`src/rtl/uart_pkg.sv`:
```
// uart_pkg: byte type and width shared by the UART receiver, transmitter and buffers
package uart_pkg;
  localparam int UART_DATA_W = 8;
  typedef logic [UART_DATA_W-1:0] uart_byte_t;
endpackage

```
`src/rtl/uart_fifo_mem.sv`:
```
// uart_fifo_mem: DEPTH x byte register array, one write port, one asynchronous read port
module uart_fifo_mem
  import uart_pkg::*;
#(
  parameter int DEPTH = 16,
  localparam int AW = $clog2(DEPTH)
) (
  input  logic                   i_clk,
  input  logic                   i_we,
  input  logic [AW-1:0]          i_waddr,
  input  logic [UART_DATA_W-1:0] i_wdata,
  input  logic [AW-1:0]          i_raddr,
  output logic [UART_DATA_W-1:0] o_rdata
);
  uart_byte_t mem [DEPTH];
  // storage is deliberately not reset; validity is tracked by the level counter
  always_ff @(posedge i_clk) begin
    if (i_we) mem[i_waddr] <= i_wdata;
  end
  assign o_rdata = mem[i_raddr];
endmodule

```
`src/rtl/uart_rx_fifo.sv`:
```
// uart_rx_fifo: FWFT byte FIFO behind the UART receiver with sticky overrun; UART_RX_FIFO_DROP_CNT_EN adds o_drop_cnt
module uart_rx_fifo
  import uart_pkg::*;
#(
  parameter int DEPTH = 16,
  localparam int CNT_W = $clog2(DEPTH) + 1
) (
  input  logic                   i_clk,
  input  logic                   i_rst_n,
  input  logic [UART_DATA_W-1:0] i_rx_data,
  input  logic                   i_rx_valid,
  output logic [UART_DATA_W-1:0] o_data,
  output logic                   o_valid,
  input  logic                   i_ready,
  output logic [CNT_W-1:0]       o_level,
  output logic                   o_full,
  output logic                   o_overrun,
  input  logic                   i_clr_ovr,
  input  logic                   i_flush
`ifdef UART_RX_FIFO_DROP_CNT_EN
  ,
  output logic [7:0]             o_drop_cnt
`endif
);
  localparam int AW = $clog2(DEPTH);
  logic [AW-1:0] wr_ptr, rd_ptr;
  logic [CNT_W-1:0] level;
  logic overrun, push, pop, drop;
  uart_byte_t rd_data;
  assign o_valid = level != '0;
  assign o_full = level == CNT_W'(DEPTH);
  assign o_level = level;
  assign o_overrun = overrun;
  assign o_data = o_valid ? rd_data : '0;
  assign pop = o_valid && i_ready;
  assign push = i_rx_valid && (!o_full || pop);
  // a flushed strobe is discarded silently, so it never counts as a drop
  assign drop = i_rx_valid && o_full && !pop && !i_flush;
  uart_fifo_mem #(.DEPTH(DEPTH)) u_mem (
    .i_clk  (i_clk),
    .i_we   (push && !i_flush),
    .i_waddr(wr_ptr),
    .i_wdata(i_rx_data),
    .i_raddr(rd_ptr),
    .o_rdata(rd_data)
  );
  // pointers and fill level; flush overrides any same-cycle push or pop
  always_ff @(posedge i_clk or negedge i_rst_n) begin
    if (!i_rst_n) begin
      wr_ptr <= '0;
      rd_ptr <= '0;
      level <= '0;
    end else if (i_flush) begin
      wr_ptr <= '0;
      rd_ptr <= '0;
      level <= '0;
    end else begin
      wr_ptr <= wr_ptr + AW'(push);
      rd_ptr <= rd_ptr + AW'(pop);
      level <= level + CNT_W'(push) - CNT_W'(pop);
    end
  end
  // sticky overrun; a drop in the clearing cycle wins over the clear
  always_ff @(posedge i_clk or negedge i_rst_n) begin
    if (!i_rst_n) overrun <= 1'b0;
    else overrun <= drop || (overrun && !i_clr_ovr);
  end
`ifdef UART_RX_FIFO_DROP_CNT_EN
  // saturating dropped-byte count, cleared alongside the overrun flag
  always_ff @(posedge i_clk or negedge i_rst_n) begin
    if (!i_rst_n) o_drop_cnt <= '0;
    else if (i_clr_ovr) o_drop_cnt <= {7'd0, drop};
    else if (drop && o_drop_cnt != 8'hFF) o_drop_cnt <= o_drop_cnt + 8'd1;
  end
`endif
endmodule

```
`config.mk`:
```
export PLATFORM = asap7
export DESIGN_NAME = uart_rx_fifo
export DESIGN_NICKNAME = d
export VERILOG_FILES = /design/src/rtl/uart_pkg.sv /design/src/rtl/uart_fifo_mem.sv /design/src/rtl/uart_rx_fifo.sv
export SDC_FILE = /design/constraint.sdc
export NUM_CORES = 1
export LEC_CHECK = 0
export CAP_MARGIN = 20
export CORE_ASPECT_RATIO = 1.75
export CORE_MARGIN = 1.5
export CORE_UTILIZATION = 30
export CORNER = TC
export DETAILED_ROUTE_END_ITERATION = 6
export DONT_BUFFER_PORTS = 1
export GPL_TIMING_DRIVEN = 0
export HOLD_SLACK_MARGIN = 3.0
export PLACE_DENSITY = 0.49
export SETUP_SLACK_MARGIN = 30.0
export SYNTH_ARGS = -nofsm -noshare
export SYNTH_HDL_FRONTEND = slang
export SYNTH_HIERARCHICAL = 1
export SYNTH_MINIMUM_KEEP_SIZE = 0
export SYNTH_SLANG_ARGS = --single-unit
```
`constraint.sdc`:
```
# times in ps, capacitances in fF
create_clock -name i_clk -period 420 [get_ports i_clk]
set_input_delay 84 -clock i_clk [delete_from_list [all_inputs] [get_ports i_clk]]
set_output_delay 84 -clock i_clk [all_outputs]
set_load 1 [all_outputs]
```
==> qor.txt, run 1 <==
Status - finished, violations left
Failing checks - negative setup slack
CP arrival - 360 ps
Area occupied by multi-input gates - 49.44 um^2
Register Area - 42.63 um^2
Seq/Total Area, Yosys - 40.90%
Initial core utilization - 30.56%
Worst path cell trace - INVx2 > BUFx6f > BUFx6f > NAND2x1 > OA211x2 > OA33x2 > AND2x2 > AND2x2
Largest cells by area after synthesis - DFFHQNx1 (36%), NAND2x1 (14%), OA21x2 (9.5%), OA211x2 (7.4%), DFFASRHQNx1 (5.1%)
CP Buf/Inv Count - 3
Pin count of the biggest net entering global routing - 17
Final Hold Viols - 0
Core box area - 341.2 um^2
Max VDD drop - 3.941 mV
Switch share - 27.61%
R2R Path Start - o_level[0]
CP max stage cell - DFFASRHQNx1
Library cells used by synthesis - 38
Final ANT Viol Nets - 0
TNS Setup - -169.9 ps
Fin crit share - 105.7%
TritonRoute pass-1 iters - 4
Num CTS Buffers - 17
IO Count - 30
Synthesis-to-finish area growth - 15.80%
Routed wl M3 - 1606 um
CP top delay family - compound AO/OA/AOI/OAI gates
CP required - 336 ps
Total power - 1.693 mW
Layout cell share with drive strength beyond 1 - 40.38%
Flops & latches, synth - 142
Cell Area, Synth - 104.2 um^2
Cells after synthesis - 797
TritonCTS clock tree - built
Layout Cells excl Fill - 1032
Sw power - 0.4675 mW
Clk buf depth - 2
Routed length on M4 - 127 um
Most frequent cells after synthesis - NAND2x1 (166), DFFHQNx1 (128), OA21x2 (97)
Inserted Diodes - 0
Combinational share of power - 28.9%
Final net count - 854
Critical Path End Type - output port
Top layer used by detailed routing - M5
Power Density - 14030 mW/mm^2
Final routed DRC violation total - 0
Xor/xnor share of the synthesized area - 1.245%
Peak Freq - 2.254 GHz
Asr flop ratio synth - 9.859%
Cell Int Power - 1.226 mW
DP Wirelength - 2084 um
Combinational family with the most area after synthesis - compound AO/OA/AOI/OAI gates
Mean Syn Cell Area - 0.1308 um^2
Seq pwr share - 32.3%
Fill count - 1623
Die area - 472.7 um^2
Via count - 7135
Fin. max-slew vios - 0
Die height - 27.66 um
Num rows - 90
Final WS setup - -23.74 ps
Yosys warnings - 33
Fin Clk Skew - 7.085 ps
Drt via density - 6.914
Slew headroom - 78.10%
Die Wd - 17.09 um
Cells after DPL - 990
Tot GR Track Use - 7.230%
Compound-Gate Fraction of Synth Area - 23.19%
M2 WL - 1008 um
Clock transition at path regs - 13 ps
Pleak - 120.7 nW
Final Cell Area - 120.7 um^2
Fin crit period - 443.7 ps
Main synth FF type - DFFHQNx1
CP Class - flop to output port
Clock network fraction of total power - 38.8%
Slew of the pin with the lowest slew margin - 70.07 ps
Clock latency on the worst-skew pair - 81 ps
Vias in the first global route - 6242
Maximum capacitance violations - 0
Top-count cell post-synth - NAND2x1
RSZ-0062 raised after global routing - true
Reg2Reg Depth - 9
RR Endpoint - u_mem/mem[8][2]
First-pass GRT wire length - 3955 um
CP Launch Type - flop
CTS sink cnt - 142
CP max stage delay - 64 ps
Adder-cell share of the synthesized area - 0.1958%
Final setup viols - 8
R2R setup slack - 52 ps
Root Buffer - BUFx8
Area after DPL - 110.1 um^2
Total grt overflow - 0
WL final - 2813 um
Placer Congestion - 0.5677
Routed len/inst - 2.726 um
Worst Hold Slack - 8.828 ps
H-tree levels - 4
HP Class - primary input to asynchronous set/reset pin
Post-synthesis simple-gate area fraction - 22.80%
Post-synth top area cell - DFFHQNx1
Share of Yosys cell area claimed by the top area cell type - 35.80%
PortBufs - 0
DR iter-0 viols - 174
CP max FO - 10
layout by cell type (no fill, tap or decap), drive strengths merged, types with 5 or more instances in the layout:
cell type,count
AND3,13
OR4,5
XNOR2,7
AND2,24
OR5,9
OA211,66
TIEHI,14
DFFASRHQN,14
OR3,5
INV,93
BUF,107
NAND2,166
OA21,97
AO21,37
NOR2,36
DFFHQN,128
OA33,16
flip-flops by register name, summed over array words and instances (netlist names):
signal / count
o_level: 5
o_overrun: 1
rd_ptr: 4
u_mem/mem: 128
wr_ptr: 4
routing by layer:
layer	GRT usage [%]	up-vias
M7	0	-
M6	0	0
M5	1.818	0
M4	1.902	40
M3	17.05	266
M2	13.74	4117
M1	-	2712
layout make-up:
type	instances	share of cell area [%]
well taps	180	4.348
flip-flops and latches	142	35.31
plain buffers	69	7.186
clock inverters	4	0.3261
inverters	89	3.321
multi-input cells	496	40.95
repair buffers	10	0.7005
tie cells	14	0.5072
clock buffers	28	7.343
timing repair:
| item | 4_1_cts | 5_1_grt |
|---|---|---|
| hold buffers | 2 | 0 |
| hold endpoints to repair | 15 | 0 |
| setup buffers | 4 | 3 |
| gates cloned | 1 | 0 |
| setup endpoints to repair | 8 | 10 |
| resized for setup | 13 | 1 |
cells by family (layout without fill, tap and decap cells):
family | count (synthesis) | in the layout
other cells | 1 | 14
fa+ha+maj | 1 | 1
flops | 142 | 142
compound gates | 223 | 223
xor+xnor | 8 | 8
buf+inv | 158 | 200
simple gates | 264 | 264
worst max-delay path by stage:
stage	from	to	slack [ps]	cells past startpoint
6_report	rd_ptr[1]	o_data[6]	-24	8
3_3_place_gp	rd_ptr[0]	o_data[7]	24	7
2_1_floorplan	i_rx_valid	u_mem/mem[0][5]	72	10
5_1_grt	rd_ptr[1]	o_data[6]	-31	8
3_5_place_dp	rd_ptr[0]	o_data[7]	22	7
4_1_cts	rd_ptr[1]	o_data[6]	-22	8
through the flow:
stage / utilization, % / setup slack [ps]
5_1_grt: 35.38 / -30.85
3_5_place_dp: 32.26 / 22.25
6_report: 35.38 / -23.74
4_1_cts: 35.27 / -22.08
2_1_floorplan: - / 71.63
3_3_place_gp: 32.26 / 23.89
power by group through the flow:
stage	clock network, mW	registers, mW	logic (mW)
floorplan	0	0.554	0.394
global placement	0	0.561	0.466
detailed placement	0	0.561	0.466
CTS	0.663	0.551	0.481
global route	0.677	0.550	0.507
finish	0.658	0.546	0.489
Power figures use the tool's default switching activity.
==> inputs of run 2 (changes only) <==
- CTS_BUF_LIST: unset -> BUFx2_ASAP7_75t_R BUFx4_ASAP7_75t_R BUFx8_ASAP7_75t_R
- SLEW_MARGIN: unset -> 20
==> qor.txt, run 2 (same netlist as run 1, synthesis figures left out) <==
CP arrival - 344 ps (-15 ps)
CTS sink cnt - 142 (unchanged)
Die area - 472.7 um^2 (unchanged)
Area after DPL - 110.1 um^2 (unchanged)
Core box area - 341.2 um^2 (unchanged)
Max VDD drop - 2.972 mV (-25%)
Fin crit period - 428.4 ps (-15.33 ps)
Worst Hold Slack - 11.90 ps (+3.076 ps)
CP max FO - 10 (unchanged)
Num CTS Buffers - 17 (unchanged)
Final net count - 854 (unchanged)
Pleak - 111.8 nW (-7.4%)
Slew of the pin with the lowest slew margin - 69.06 ps (-1.015 ps)
Reg2Reg Depth - 9 (unchanged)
CP required - 336 ps (about the same)
Inserted Diodes - 0 (unchanged)
Post-layout util - 33.94% (-1.4 points)
CP max stage delay - 65 ps (about the same)
Cell Int Power - 0.9226 mW (-25%)
Clock network fraction of total power - 24.1% (-15 points)
Combinational share of power - 35.8% (+6.9 points)
GRT Max-Usage Layer - M3
CP top delay family - compound AO/OA/AOI/OAI gates
Critical Path End Type - output port
Peak Freq - 2.334 GHz (+3.6%)
PortBufs - 0 (unchanged)
Critical Path Source - rd_ptr[1]
Via count - 7028 (-1.5%)
Switch share - 32.21% (+4.6 points)
Seq pwr share - 40.1% (+7.8 points)
Fin Clk Skew - 4.554 ps (-2.531 ps)
WL final - 2795 um (-0.64%)
Placer Congestion - 0.5677 (unchanged)
Top cell by count, worst path - AND2x2
Failing checks - negative setup slack
Final setup viols - 8 (unchanged)
M3 usage - 16.99% (-0.056 points)
DP Wirelength - 2084 um (unchanged)
Worst path cell trace - INVx2 > BUFx6f > BUFx12f > NAND2x1 > OA211x2 > OA33x2 > AND2x2 > AND2x2
Hold_sp - i_flush
M4 GRT Util - 1.919% (+0.017 points)
CP Launch Type - flop
CP max stage cell - DFFASRHQNx1
RR Endpoint - u_mem/mem[8][2]
Fin crit share - 102.0% (-3.7 points)
Initial core utilization - 30.56% (unchanged)
Final ANT Viol Nets - 0 (unchanged)
Clock latency on the worst-skew pair - 66 ps (-15 ps)
Routed len/inst - 2.708 um (-0.64%)
Pin count of the biggest net entering global routing - 17 (unchanged)
Die height - 27.66 um (unchanged)
R2R setup slack - 53 ps (about the same)
Final Cell Area - 115.8 um^2 (-4.1%)
DR iter-0 viols - 174 (unchanged)
Total grt overflow - 0 (unchanged)
Commonest cells after routing, fill and taps aside - NAND2x1 (166), DFFHQNx1 (128), OA21x2 (97)
Clock transition at path regs - 17 ps (+4 ps)
Maximum capacitance violations - 0 (unchanged)
IO Count - 30 (unchanged)
Layout cell share with drive strength beyond 1 - 40.38% (unchanged)
Root Buffer - BUFx8
Num rows - 90 (unchanged)
RSZ-0062 raised after global routing - true
Vias in the first global route - 6238 (-0.064%)
Clk buf depth - 2 (unchanged)
Total power - 1.361 mW (-20%)
Sw power - 0.4384 mW (-6.2%)
TritonRoute pass-1 iters - 4 (unchanged)
Commonest non-fill, non-tap cell in the layout - NAND2x1
M2 Track Usage GR - 13.73% (-0.015 points)
Hold-critical path depth - 1
H-tree levels - 4 (unchanged)
CP Buf/Inv Count - 3 (unchanged)
Final routed DRC violation total - 0 (unchanged)
Power Density - 11760 mW/mm^2 (-16%)
Die Wd - 17.09 um (unchanged)
Final Hold Viols - 0 (unchanged)
Drt via density - 6.810 (-1.5%)
HP Class - primary input to flop
Tot GR Track Use - 7.195% (-0.035 points)
Slew headroom - 78.42% (+0.32 points)
Post-place setup slack - 22.25 ps (unchanged)
Reg with most FFs - u_mem/mem
TritonCTS clock tree - built
Largest register FFs - 128 (unchanged)
Worst hold endpoint - o_level[1]
Status - finished, violations left
Fin. max-slew vios - 0 (unchanged)
Synthesis-to-finish area growth - 11.06%
First-pass GRT wire length - 3945 um (-0.25%)
R2R Path Start - o_level[0]
CP Class - flop to output port
Final WS setup - -8.403 ps (+15.33 ps)
==> run 2: cell count changes in the layout (fill, tap and decap cells not counted), sizes merged <==
cell,before,now
INV,93,103
BUF,107,97
==> run 2: final cells by class <==
class	instances	area (um^2)
inverter	89	4.010
sequential	142	42.63
fill	1649	225.4
multi-input combinational	496	49.44
buffer	69	8.675
timing repair buffer	10	0.8602
tap	180	5.249
tie	14	0.6124
clock inverter	14	1.152
clock buffer	18	3.149
==> run 2: worst register-to-register path, stage by stage, from the launching register on <==
cell,delay (ps)
DFFASRHQNx1,83
AND4x2,39
AO21x2,35
NOR2x1,25
INVx2,21
OR5x1,56
BUFx3,33
BUFx6f,27
NAND2x1,12
OA21x2,23
==> run 2: worst max path at each step <==
stage	end	slack (ps)	cells past startpoint
finish	o_data[0]	-8	8
global route	o_data[1]	-18	8
floorplan	u_mem/mem[0][5]	72	10
global placement	o_data[7]	24	7
CTS	o_data[6]	-8	8
detailed placement	o_data[7]	22	7
==> run 2: metrics by stage <==
stage | setup TNS (ps) | std cells
global placement | 0 | 990
finish | -55.96 | 1032
global route | -141.7 | 1032
detailed placement | 0 | 990
CTS | -63.76 | 1028
floorplan | 0 | 810
==> run 2: what timing repair did <==
item | CTS | global route
hold buffers | 1 | 0
setup buffers | 4 | 4
resized for setup | 13 | 1
cloned | 1 | 0
hold endpoints to repair | 14 | 0
setup endpoints to repair | 8 | 10
==> run 2: power by group through the flow <==
stage	sequential, mW	combinational, mW	clock [mW]
6_report	0.546	0.487	0.328
5_1_grt	0.549	0.507	0.344
4_1_cts	0.548	0.481	0.332
3_5_place_dp	0.561	0.466	0
3_3_place_gp	0.561	0.466	0
2_1_floorplan	0.554	0.394	0
==> run 2: per-layer routing <==
layer | part of all wire, % | wire length [um] | vias up
M1 | - | - | 2712
M2 | 35 | 984 | 4004
M3 | 57 | 1606 | 286
M4 | 5.1 | 142 | 26
M5 | 2.2 | 62 | 0
M6 | 0 | 0 | 0
M7 | 0 | 0 | -
